## src/rtl/seq_restoring_divider_if.sv

```systemverilog
// ============================================================================
// Module  : seq_restoring_divider_if
// Brief   : start/busy/done handshake and operand/result bus for the divider.
// Revision: 1.0 - initial release
// ============================================================================
`default_nettype none

interface seq_restoring_divider_if #(
    parameter int WIDTH = 8
) ();
    logic             start;
    logic [WIDTH-1:0] dividend;
    logic [WIDTH-1:0] divisor;
    logic             busy;
    logic             done;
    logic [WIDTH-1:0] quotient;
    logic [WIDTH-1:0] remainder;
    logic             div_by_zero;

    modport master (
        output start, dividend, divisor,
        input  busy, done, quotient, remainder, div_by_zero
    );

    modport slave (
        input  start, dividend, divisor,
        output busy, done, quotient, remainder, div_by_zero
    );
endinterface

`default_nettype wire

```

## src/rtl/seq_restoring_divider.sv

```systemverilog
// ============================================================================
// Module  : seq_restoring_divider
// Brief   : Iterative restoring divider, one quotient bit per clock.
//           Define SEQ_DIV_SIGNED_EN for two's-complement operands.
// Revision: 1.0 - initial release
// ============================================================================
`default_nettype none

module seq_restoring_divider #(
    parameter int WIDTH = 8
) (
    input  wire logic               clk,
    input  wire logic               rst_n,
    seq_restoring_divider_if.slave  bus
);
    localparam int CW = (WIDTH > 1) ? $clog2(WIDTH) : 1;

    typedef enum logic [1:0] {
        S_IDLE = 2'd0,
        S_RUN  = 2'd1,
        S_DONE = 2'd2
    } state_t;

    state_t           state_q, state_d;
    logic [WIDTH-1:0] dvd_q, dvd_d;     // dividend bits shift out, quotient bits shift in
    logic [WIDTH-1:0] dvs_q, dvs_d;
    logic [WIDTH-1:0] rem_q, rem_d;
    logic [CW-1:0]    cnt_q, cnt_d;
    logic [WIDTH-1:0] quo_q, quo_d;
    logic [WIDTH-1:0] remo_q, remo_d;
    logic             dbz_q, dbz_d;

    logic [WIDTH:0]   w_shifted;
    logic [WIDTH:0]   w_trial;
    logic [WIDTH-1:0] w_abs_dividend;
    logic [WIDTH-1:0] w_abs_divisor;

`ifdef SEQ_DIV_SIGNED_EN
    logic qneg_q, qneg_d;
    logic rneg_q, rneg_d;

    assign w_abs_dividend = bus.dividend[WIDTH-1] ? (~bus.dividend + 1'b1) : bus.dividend;
    assign w_abs_divisor  = bus.divisor[WIDTH-1]  ? (~bus.divisor + 1'b1)  : bus.divisor;
`else
    assign w_abs_dividend = bus.dividend;
    assign w_abs_divisor  = bus.divisor;
`endif

    assign w_shifted = {rem_q, dvd_q[WIDTH-1]};
    assign w_trial   = w_shifted - {1'b0, dvs_q};

    always_comb begin
        state_d = state_q;
        dvd_d   = dvd_q;
        dvs_d   = dvs_q;
        rem_d   = rem_q;
        cnt_d   = cnt_q;
        quo_d   = quo_q;
        remo_d  = remo_q;
        dbz_d   = dbz_q;
`ifdef SEQ_DIV_SIGNED_EN
        qneg_d  = qneg_q;
        rneg_d  = rneg_q;
`endif
        case (state_q)
            S_IDLE, S_DONE: begin
                state_d = S_IDLE;
                if (bus.start) begin
                    dvd_d = w_abs_dividend;
                    dvs_d = w_abs_divisor;
                    rem_d = '0;
                    cnt_d = CW'(WIDTH - 1);
`ifdef SEQ_DIV_SIGNED_EN
                    qneg_d = bus.dividend[WIDTH-1] ^ bus.divisor[WIDTH-1];
                    rneg_d = bus.dividend[WIDTH-1];
`endif
                    if (bus.divisor != '0) begin
                        state_d = S_RUN;
                    end else begin
                        state_d = S_DONE;
                        quo_d   = '1;
                        remo_d  = bus.dividend;
                        dbz_d   = 1'b1;
                    end
                end
            end
            S_RUN: begin
                // Sign bit of the WIDTH+1-bit trial set means shifted < divisor: restore.
                dvd_d = {dvd_q[WIDTH-2:0], ~w_trial[WIDTH]};
                rem_d = w_trial[WIDTH] ? w_shifted[WIDTH-1:0] : w_trial[WIDTH-1:0];
                cnt_d = cnt_q - 1'b1;
                if (cnt_q == '0) begin
                    state_d = S_DONE;
                    dbz_d   = 1'b0;
`ifdef SEQ_DIV_SIGNED_EN
                    quo_d   = qneg_q ? (~dvd_d + 1'b1) : dvd_d;
                    remo_d  = rneg_q ? (~rem_d + 1'b1) : rem_d;
`else
                    quo_d   = dvd_d;
                    remo_d  = rem_d;
`endif
                end
            end
            default: state_d = S_IDLE;
        endcase
    end

    always_ff @(posedge clk or negedge rst_n) begin
        if (!rst_n) begin
            state_q <= S_IDLE;
            dvd_q   <= '0;
            dvs_q   <= '0;
            rem_q   <= '0;
            cnt_q   <= '0;
            quo_q   <= '0;
            remo_q  <= '0;
            dbz_q   <= 1'b0;
`ifdef SEQ_DIV_SIGNED_EN
            qneg_q  <= 1'b0;
            rneg_q  <= 1'b0;
`endif
        end else begin
            state_q <= state_d;
            dvd_q   <= dvd_d;
            dvs_q   <= dvs_d;
            rem_q   <= rem_d;
            cnt_q   <= cnt_d;
            quo_q   <= quo_d;
            remo_q  <= remo_d;
            dbz_q   <= dbz_d;
`ifdef SEQ_DIV_SIGNED_EN
            qneg_q  <= qneg_d;
            rneg_q  <= rneg_d;
`endif
        end
    end

    assign bus.busy        = (state_q == S_RUN);
    assign bus.done        = (state_q == S_DONE);
    assign bus.quotient    = quo_q;
    assign bus.remainder   = remo_q;
    assign bus.div_by_zero = dbz_q;

endmodule

`default_nettype wire

```

## src/flat_wrapper.sv

```systemverilog
// flat-port wrapper written by rule: the top's interface ports become plain ports
module seq_restoring_divider_flat 
#(
    parameter int WIDTH = 8
)
  (clk, rst_n, bus_start, bus_dividend, bus_divisor, bus_busy, bus_done, bus_quotient, bus_remainder, bus_div_by_zero);
  seq_restoring_divider_if #(.WIDTH(WIDTH)) bus_i ();
  input  wire logic clk;
  input  wire logic rst_n;
  input wire logic [$bits(bus_i.start)-1:0] bus_start;
  input wire logic [$bits(bus_i.dividend)-1:0] bus_dividend;
  input wire logic [$bits(bus_i.divisor)-1:0] bus_divisor;
  output wire logic [$bits(bus_i.busy)-1:0] bus_busy;
  output wire logic [$bits(bus_i.done)-1:0] bus_done;
  output wire logic [$bits(bus_i.quotient)-1:0] bus_quotient;
  output wire logic [$bits(bus_i.remainder)-1:0] bus_remainder;
  output wire logic [$bits(bus_i.div_by_zero)-1:0] bus_div_by_zero;
  assign bus_i.start = bus_start;
  assign bus_i.dividend = bus_dividend;
  assign bus_i.divisor = bus_divisor;
  assign bus_busy = bus_i.busy;
  assign bus_done = bus_i.done;
  assign bus_quotient = bus_i.quotient;
  assign bus_remainder = bus_i.remainder;
  assign bus_div_by_zero = bus_i.div_by_zero;
  seq_restoring_divider #(.WIDTH(WIDTH)) u_core (.clk(clk), .rst_n(rst_n), .bus(bus_i));
endmodule
```

## config.mk

```make
export PLATFORM = asap7
export DESIGN_NAME = seq_restoring_divider_flat
export DESIGN_NICKNAME = d
export VERILOG_FILES = /design/src/rtl/seq_restoring_divider_if.sv /design/src/rtl/seq_restoring_divider.sv /design/src/flat_wrapper.sv
export SDC_FILE = /design/constraint.sdc
export NUM_CORES = 1
export LEC_CHECK = 0
export ABC_AREA = 1
export CAP_MARGIN = 20
export CELL_PAD_IN_SITES_DETAIL_PLACEMENT = 1
export CELL_PAD_IN_SITES_GLOBAL_PLACEMENT = 2
export CORE_ASPECT_RATIO = 1.25
export CORE_MARGIN = 1.5
export CORE_UTILIZATION = 25
export CORNER = BC
export DETAILED_ROUTE_END_ITERATION = 16
export DONT_BUFFER_PORTS = 1
export PLACE_DENSITY = 0.61
export REMOVE_ABC_BUFFERS = 1
export SLEW_MARGIN = 20
export SYNTH_ARGS = -nofsm -noshare
export SYNTH_HDL_FRONTEND = slang
export SYNTH_SLANG_ARGS = --single-unit
```

## constraint.sdc

```tcl
# times in ps, capacitances in fF
create_clock -name clk -period 320 [get_ports clk]
set_clock_uncertainty 10 [all_clocks]
set_input_delay 16 -clock clk [delete_from_list [all_inputs] [get_ports clk]]
set_output_delay 16 -clock clk [all_outputs]
set_load 2 [all_outputs]
```

==> results of run 1 <==
per-stage QoR:
stage	hold WS, ps	total power, mW
after floorplan	-10.9	1.39
after global placement	-9.63	1.52
after detailed placement	-9.67	1.53
after CTS	0.348	1.77
after global routing	0.190	1.84
final	0.882	1.76
layout make-up:
cell class                      count  share of cell area, %
Clock buffer                        7                   1.55
Clock inverter                      1                  0.194
Inverter                           51                   4.55
Multi-Input combinational cell    202                   39.6
Sequential cell                    46                   33.1
Tap cell                          106                   5.88
Tie cell                           46                   3.82
Timing Repair Buffer               79                   11.3
power by group through the flow:
| stage | Sequential (mW) | Combinational (mW) | Clock [mW] |
|---|---|---|---|
| final | 0.483 | 1.13 | 0.143 |
| after global placement | 0.489 | 1.03 | 0 |
| after floorplan | 0.476 | 0.913 | 0 |
| after detailed placement | 0.490 | 1.04 | 0 |
| after global routing | 0.491 | 1.20 | 0.154 |
| after CTS | 0.484 | 1.14 | 0.147 |
metal layers:
layer / vias up / GRT usage [%]
M7: - / 0
M2: 1667 / 11.2
M3: 114 / 10.3
M4: 24 / 1.57
M6: 0 / 0
M5: 0 / 1.30
M1: 1162 / -
synth_stat cells:
library cell,number
NOR2x1,47
DFFASRHQNx1,46
INVx1,45
NAND2x1,33
AO21x1,26
AOI21x1,25
AND2x2,16
XOR2x2,11
OAI21x1,8
AND3x1,7
BUFx2,6
AO32x1,5
XNOR2x2,5
AOI22x1,3
BUFx6f,3
INVx2,3
AND2x4,2
AO221x1,2
INVx3,2
OR2x2,2
OR4x1,2
AO21x2,1
BUFx12f,1
BUFx3,1
FAx1,1
INVx5,1
MAJx2,1
NAND2x2,1
NOR2x2,1
OA21x2,1
OAI22x1,1
TIEHIx1,1
XOR2x1,1
worst max-delay path: cells and delay by family (launching register included):
| family | cells | cell delay [ps] |
|---|---|---|
| flip-flops | 1 | 55 |
| AO/OA/AOI/OAI | 5 | 83 |
| buffers and inverters | 2 | 25 |
| adder cells (fa/ha/maj) | 1 | 30 |
| AND/OR/NAND/NOR | 4 | 67 |
layout by cell type, fill, tap and decap left out, types with 6 or more instances in the layout:
cell and n:
AO21x1 26, AND2x2 16, INVx1 45, BUFx2 73, NAND2x1 33, XOR2x2 11, DFFASRHQNx1 46, NOR2x1 47
BUFx3 6, AND3x1 7, TIEHIx1 46, AOI21x1 25, OAI21x1 8
sequential cells by signal, indices dropped and copies added, names as in the netlist:
signal and count:
u_core.dvs_q 8, u_core.bus.div_by_zero 1, u_core.cnt_q 3, u_core.state_q 2
u_core.dvd_q 8, u_core.bus.quotient 8, u_core.rem_q 8, u_core.bus.remainder 8
worst min-delay path by stage:
stage | start | end | slack (ps) | cells after the start
floorplan | rst_n | u_core.bus.div_by_zero | -11 | 0
global placement | rst_n | u_core.bus.quotient[5] | -10 | 0
detailed placement | rst_n | u_core.bus.quotient[6] | -10 | 0
CTS | bus_dividend[0] | u_core.bus.remainder[0] | 0.3 | 5
global route | bus_dividend[0] | u_core.bus.remainder[0] | 0.2 | 5
finish | rst_n | u_core.bus.remainder[4] | 0.9 | 2
kinds of logic (layout without fill, tap and decap cells):
kind of cell | after synthesis | count (layout) | share of synthesized area, %
AOI/OAI and AO/OA | 72 | 72 | 18.6
xor gates and xnor gates | 17 | 17 | 6.54
adders and majority gates | 2 | 2 | 0.800
buffers and inverters | 62 | 138 | 8.62
DFF | 46 | 46 | 41.6
other | 1 | 46 | 0.104
and+or+nand+nor | 111 | 111 | 23.8
repair_timing:
item | in CTS | in global routing
endpoints found under the setup margin | 0 | 0
hold buffers | 72 | 0
hold endpoints to repair | 73 | 0
==> results.json, run 1 <==
{
  "dieArea_um2": 255,
  "pwr-share-clk_pct": 8.1,
  "maxSlewViolCount": 0,
  "grt_start_max_net_pins": 47,
  "sw_frac_of_total_pct": 44.9,
  "wl_m3_um": 501,
  "track_usage_pct": 5.02,
  "synth_top_area_share_pct": 41.6,
  "post-route-util_pct": 31.8,
  "seq_area_frac_synth_pct": 41.6,
  "cts_made_buffers": 5,
  "postRouteAntennaNets": 0,
  "critPathSlowestCell": "DFFASRHQNx1",
  "die_w_um": 14.6,
  "cp.arrival_ps": 308,
  "fin_nets": 451,
  "drc_errors": 0,
  "first_pass_iters": 2,
  "clkLatencyLatePin_ps": 45,
  "rrSetupSlack_ps": 35,
  "timing.rr.start": "u_core.dvd_q[7]",
  "r2r_cells": 12,
  "seqPwrFrac_pct": 27.5,
  "grt_pass1_wl_um": 1580,
  "fin_crit_sh_pct": 89.2,
  "placed_area_um2": 46.4,
  "cts_resized": 0,
  "area_delta_synth_final_pct": 25.5,
  "ys_top_cells_by_area": "DFFASRHQNx1 (42%), NOR2x1 (9.8%), AOI21x1 (7.0%), NAND2x1 (6.9%), AO21x1 (5.4%)",
  "worstHoldPathType": "input pin to asynchronous set/reset pin",
  "viasPerCell": 5.51,
  "wirelength_um": 1010,
  "htree_levels": 2,
  "seq_area_um2": 17.4,
  "cts.reportedPaths.clkPinSlew_ps": 22,
  "first_global_vias": 2986,
  "dp_cells": 458,
  "final_area_um2": 52.6,
  "switching_power_uw": 789,
  "ys_ff_latch": 46,
  "status": "finished clean",
  "grt.overflow.total": 0,
  "crit_path_max_incr_delay_ps": 55,
  "core_area_um2": 165,
  "num_antenna_cells": 0,
  "cp.required_ps": 342,
  "pwr-share-comb_pct": 64.4,
  "peakVddDrop_mv": 5.53,
  "crit_path_frequent_cell": "AOI21x1",
  "vias": 2967,
  "avgSynthCellArea_um2": 0.135,
  "post-cts-setup-buffer-count": 0,
  "cts_tree": "built",
  "hold_viol": 0,
  "gp_congestion": 0.530,
  "cp_max_fo": 9,
  "setup_viol_count_final": 0,
  "path_class": "flip-flop to flip-flop",
  "p_int_uw": 967,
  "endpoint_kind": "flip-flop",
  "fp.dieH_um": 17.5,
  "cts_buffer_depth": 2,
  "p_leak_nw": 25.4,
  "ioPinCount": 38,
  "rows": 53,
  "dp_slack_ps": 49.1,
  "cap_violations": 0,
  "layout.cells.non_filler": 538,
  "synth_cells": 311,
  "max_slew.worst_pin.slew_ps": 158,
  "power.density_nw_per_um2": 33400,
  "multi_input_area_um2": 20.8,
  "highest-signal-layer": "M5",
  "drtIter0Drc": 41,
  "crit_chain": "NAND2x1 -> INVx1 -> FAx1 -> OAI21x1 -> AOI21x1 -> NAND2x1 -> AOI21x1 -> OAI21x1 -> NOR2x1 -> NOR2x1 -> AOI21x1 -> BUFx2",
  "clkSinkCount": 46,
  "fmax_mhz": 3500,
  "relSlewSlack_pct": 50.5,
  "drive_gt1_share_pct": 31.0,
  "r2r_end": "u_core.bus.remainder[4]",
  "timing.critical_path.from": "u_core.dvd_q[7]",
  "wl_per_cell_um": 1.88,
  "hpwl_um": 729,
  "dr_wl_m4_um": 56,
  "fin_ws_ps": 34.5,
  "syn_area_um2": 41.9,
  "ys_types": 33,
  "routedLengthm2_um": 430,
  "synth_top_area_cell": "DFFASRHQNx1",
  "tns_ps": 0,
  "cts_root_buf": "BUFx4",
  "cp-endpoint": "u_core.bus.remainder[4]",
  "filler_cell_count": 991,
  "ys_warn_count": 1,
  "io_buffers": 0,
  "cp-start-kind": "flip-flop",
  "initial_utilization_pct": 25.4,
  "finalCriticalPeriod_ps": 285,
  "rsz0062_at_grt": "no"
}
Note: power is estimated with default switching activity, not from simulation.
==> run 2, diff against run 1 <==
--- a/config.mk
+++ b/config.mk
@@ -6,6 +6,7 @@
 export NUM_CORES = 1
 export LEC_CHECK = 0
 export ABC_AREA = 1
+export BUFFER_PORTS_ARGS = -buffer_cell BUFx4_ASAP7_75t_R
 export CAP_MARGIN = 20
 export CELL_PAD_IN_SITES_DETAIL_PLACEMENT = 1
 export CELL_PAD_IN_SITES_GLOBAL_PLACEMENT = 2
@@ -14,10 +15,8 @@
 export CORE_UTILIZATION = 25
 export CORNER = BC
 export DETAILED_ROUTE_END_ITERATION = 16
-export DONT_BUFFER_PORTS = 1
-export PLACE_DENSITY = 0.61
+export PLACE_DENSITY = 0.64
 export REMOVE_ABC_BUFFERS = 1
-export SLEW_MARGIN = 20
 export SYNTH_ARGS = -nofsm -noshare
 export SYNTH_HDL_FRONTEND = slang
 export SYNTH_SLANG_ARGS = --single-unit
==> results.json, run 2 (synthesis results as in run 1) <==
{
  "dp_cells": 494,
  "dp_slack_ps": 52.1,
  "htree_levels": 2,
  "cp-start-kind": "flip-flop",
  "num_antenna_cells": 0,
  "whs_ps": 2.32,
  "final_cell_mix": "NOR2x1 (47), DFFASRHQNx1 (46), TIEHIx1 (46)",
  "r2r_cells": 11,
  "cts_resized": 0,
  "fp.dieH_um": 17.5,
  "fin_crit_sh_pct": 83.7,
  "drc_errors": 0,
  "cts_buffer_depth": 2,
  "grt.overflow.total": 0,
  "fmax_mhz": 3730,
  "timing.rr.start": "u_core.dvd_q[7]",
  "hold_viol": 0,
  "cp.arrival_ps": 289,
  "first_global_vias": 2961,
  "viasPerCell": 5.44,
  "rrSetupSlack_ps": 52,
  "relSlewSlack_pct": 49.0,
  "clkLatencyLatePin_ps": 44,
  "drive_gt1_share_pct": 31.3,
  "hp-start": "bus_dividend[4]",
  "fin_ws_ps": 52.2,
  "post-route-util_pct": 32.6,
  "min_delay_worst_endpoint": "u_core.dvd_q[4]",
  "maxSlewViolCount": 0,
  "clkSinkCount": 46,
  "rows": 53,
  "tns_ps": 0,
  "vias": 2938,
  "rsz0062_at_grt": "no",
  "dieArea_um2": 255,
  "path_class": "flip-flop to flip-flop",
  "finalCriticalPeriod_ps": 268,
  "wirelength_um": 934,
  "hpwl_um": 713,
  "filler_cell_count": 968,
  "setup_viol_count_final": 0,
  "holdPathStages": 4,
  "endpoint_kind": "flip-flop",
  "grt_pass1_wl_um": 1500,
  "core_area_um2": 165,
  "r2r_end": "u_core.bus.remainder[5]",
  "cap_violations": 0,
  "cp.required_ps": 341,
  "area_delta_synth_final_pct": 28.5,
  "cts_tree": "built",
  "cts_root_buf": "BUFx4",
  "cts.reportedPaths.clkPinSlew_ps": 21,
  "track_usage_pct": 4.63,
  "grt_start_max_net_pins": 47,
  "cts_made_buffers": 5,
  "ioPinCount": 38,
  "fin_nets": 453,
  "first_pass_iters": 2,
  "io_buffers": 37,
  "die_w_um": 14.6,
  "layout.cells.non_filler": 540,
  "wl_per_cell_um": 1.73,
  "initial_utilization_pct": 25.4,
  "postRouteAntennaNets": 0,
  "drtIter0Drc": 49,
  "final_common_cell": "NOR2x1",
  "cp_max_fo": 9,
  "peakVddDrop_mv": 3.96,
  "worstHoldPathType": "input pin to flip-flop",
  "max_slew.worst_pin.slew_ps": 163,
  "gp_congestion": 0.504,
  "power.density_nw_per_um2": 32200,
  "status": "finished clean",
  "p_leak_nw": 26.9
}
run 2: cell types whose count changed in the layout (fill, tap and decap cells not counted):
cell   change
BUFx4     +37
BUFx2     -35
BUFx3      -1
BUFx8      +1
INVx4      +1
INVx5      -1
run 2: final cells by class:
cell class	instances	area (um^2)	share of cell area [%]
clock buffers	7	0.919	1.70
clock inverters	1	0.0875	0.162
inverters	51	2.39	4.44
multi-input cells	202	20.8	38.7
flip-flops and latches	46	17.4	32.4
well taps	106	3.09	5.73
tie cells	46	2.01	3.73
repair buffers	81	7.13	13.2
run 2: worst max path at each step:
stage / cells past startpoint / slack (ps) / end / start
after detailed placement: 11 / 52 / u_core.bus.remainder[4] / u_core.dvd_q[7]
final: 11 / 52 / u_core.bus.remainder[5] / u_core.dvd_q[7]
after global placement: 11 / 53 / u_core.bus.remainder[1] / u_core.dvd_q[7]
after CTS: 11 / 49 / u_core.bus.remainder[4] / u_core.dvd_q[7]
after floorplan: 11 / 0.5 / u_core.bus.quotient[5] / u_core.state_q[0]
after global routing: 11 / 37 / u_core.rem_q[4] / u_core.dvd_q[7]
run 2: through the flow:
stage / instance area (um^2) / power, mW
after global placement: 50.1 / 1.59
after CTS: 53.9 / 1.76
after floorplan: 42.7 / 1.39
after detailed placement: 50.1 / 1.60
after global routing: 53.9 / 1.82
final: 53.9 / 1.74
run 2: timing repair:
action | in CTS | in global routing
setup buffers | 0 | 0
hold buffers | 38 | 0
endpoints found under the hold margin | 70 | 0
run 2: power breakdown:
part	total [mW]	internal [mW]	switching [mW]
Combinational	1.11	0.527	0.584
Sequential	0.476	0.374	0.102
Clock	0.150	0.0747	0.0758
Total	1.74	0.975	0.763
run 2: per-layer routing:
layer / routed length [um] / part of all wire (%) / GRT usage [%]
M7: 0 / 0 / 0
M6: 0 / 0 / 0
M5: 22 / 2.4 / 1.33
M4: 37 / 4.0 / 0.979
M3: 476 / 51 / 9.93
M2: 397 / 43 / 10.1
run 2: critical path, stage by stage, from the launching register on:
cell and delay (ps):
DFFASRHQNx1 55, NAND2x1 20, INVx1 11, FAx1 30, OAI21x1 16, AOI21x1 16, NAND2x1 13, AOI21x1 12
OAI21x1 29, NOR2x1 15, NOR2x1 16, AOI21x1 11
==> run 3, diff against run 2 <==
==> constraint.sdc (replaced) <==
# times in ps, capacitances in fF
create_clock -name clk -period 260 [get_ports clk]
set_clock_uncertainty 10 [all_clocks]
set_input_delay 13 -clock clk [delete_from_list [all_inputs] [get_ports clk]]
set_output_delay 13 -clock clk [all_outputs]
set_load 2 [all_outputs]
==> results.json, run 3 (synthesis results as in run 1) <==
{
  "io_buffers": 37,
  "r2r_cells": 13,
  "clkSinkCount": 46,
  "drc_errors": 0,
  "timing.rr.start": "u_core.dvs_q[0]",
  "cp-start-kind": "flip-flop",
  "final_cell_mix": "DFFASRHQNx1 (46), TIEHIx1 (46), INVx1 (45), NOR2x1 (45), BUFx2 (45)",
  "cts_buffer_depth": 2,
  "clkLatencyLatePin_ps": 44,
  "multi_input_area_um2": 21.0,
  "hp-start": "bus_dividend[0]",
  "maxSlewViolCount": 0,
  "post-route-util_pct": 34.0,
  "worstHoldPathType": "input pin to flip-flop",
  "cp.required_ps": 280,
  "hold_viol": 0,
  "postRouteAntennaNets": 0,
  "gp_congestion": 0.508,
  "vias": 3059,
  "max_slew.worst_pin.slew_ps": 156,
  "cp_max_fo": 5,
  "grt_pass1_wl_um": 1560,
  "relSlewSlack_pct": 51.3,
  "hpwl_um": 754,
  "seq_area_um2": 17.4,
  "status": "finished clean",
  "wirelength_um": 978,
  "rrSetupSlack_ps": 8,
  "fmax_mhz": 3980,
  "dp_slack_ps": 4.83,
  "num_antenna_cells": 0,
  "dieArea_um2": 255,
  "viasPerCell": 5.41,
  "grt_start_max_net_pins": 47,
  "peakVddDrop_mv": 5.78,
  "fin_ws_ps": 8.44,
  "die_w_um": 14.6,
  "placed_area_um2": 51.5,
  "path_class": "flip-flop to flip-flop",
  "drive_gt1_share_pct": 35.5,
  "final_area_um2": 56.3,
  "ioPinCount": 38,
  "cts.reportedPaths.clkPinSlew_ps": 22,
  "first_pass_iters": 3,
  "cts_tree": "built",
  "rows": 53,
  "cts_root_buf": "BUFx4",
  "rsz0062_at_grt": "yes",
  "cts_made_buffers": 5,
  "p_leak_nw": 29.2,
  "initial_utilization_pct": 25.4,
  "cap_violations": 0,
  "r2r_end": "u_core.bus.remainder[5]",
  "grt.overflow.total": 0,
  "drtIter0Drc": 45,
  "endpoint_kind": "flip-flop",
  "track_usage_pct": 4.83,
  "cp.arrival_ps": 272,
  "min_delay_worst_endpoint": "u_core.dvd_q[0]",
  "total_power_mw": 2.29,
  "core_area_um2": 165,
  "filler_cell_count": 988,
  "fp.dieH_um": 17.5,
  "fin_nets": 478,
  "finalCriticalPeriod_ps": 252,
  "fin_crit_sh_pct": 96.8,
  "holdPathStages": 5,
  "setup_viol_count_final": 0,
  "first_global_vias": 3112,
  "htree_levels": 2,
  "power.density_nw_per_um2": 40600,
  "wl_per_cell_um": 1.73,
  "area_delta_synth_final_pct": 34.2
}
run 3: cell count changes in the layout (fill, tap and decap cells not counted), sizes merged:
cell  delta
BUF     +25
run 3: metal layers:
metal | share of wire (%) | wire [um] | GRT usage, %
M4 | 4.4 | 43 | 1.01
M6 | 0 | 0 | 0
M2 | 41 | 399 | 10.2
M5 | 2.2 | 22 | 1.33
M3 | 52 | 512 | 10.7
M7 | 0 | 0 | 0
run 3: worst max-delay path by stage:
| stage | from | end | slack [ps] | cells past startpoint |
|---|---|---|---|---|
| finish | u_core.dvs_q[0] | u_core.bus.remainder[5] | 8 | 13 |
| global route | u_core.dvs_q[0] | u_core.bus.remainder[5] | -3 | 13 |
| CTS | u_core.dvs_q[0] | u_core.bus.remainder[6] | 0.7 | 12 |
| detailed placement | u_core.dvs_q[0] | u_core.bus.remainder[6] | 5 | 12 |
| global placement | u_core.dvs_q[0] | u_core.bus.remainder[6] | 8 | 12 |
| floorplan | u_core.state_q[0] | u_core.bus.quotient[5] | -60 | 11 |
run 3: timing repair:
action | 4_1_cts | 5_1_grt
resized for setup | 0 | 2
endpoints found under the setup margin | 0 | 16
setup buffers | 0 | 4
hold buffers | 45 | 0
hold endpoints to repair | 70 | 0
run 3: metrics by stage:
step           TNS [ps]  cells  hold WS, ps
2_1_floorplan      -905    345        -13.9
4_1_cts               0    561         1.06
6_report              0    565         2.25
3_5_place_dp          0    508         21.8
5_1_grt           -30.8    565         1.60
3_3_place_gp          0    508         21.3
run 3: worst max-delay path, cell delays in order (launching register included):
cell	delay, ps
DFFASRHQNx1	45
INVx1	11
NAND2x1	12
INVx1	12
FAx1	29
OAI21x1	15
AOI21x1	13
NAND2x1	12
AOI21x1	11
OAI21x1	12
BUFx6f	19
NOR2x2	8
NOR2x1	14
AOI21x1	11
run 3: final cells by class:
cell class                      instances  share of cell area (%)
Multi-Input combinational cell        202                    37.2
Inverter                               51                    4.25
Clock buffer                            7                    1.63
Sequential cell                        46                    31.0
Tap cell                              106                    5.49
Timing Repair Buffer                  106                    16.7
Clock inverter                          1                   0.155
Tie cell                               46                    3.58
run 3: report_power, final:
group / switching, mW / internal [mW]
combinational: 0.774 / 0.750
clock: 0.0914 / 0.0919
sequential: 0.119 / 0.460
total: 0.984 / 1.30
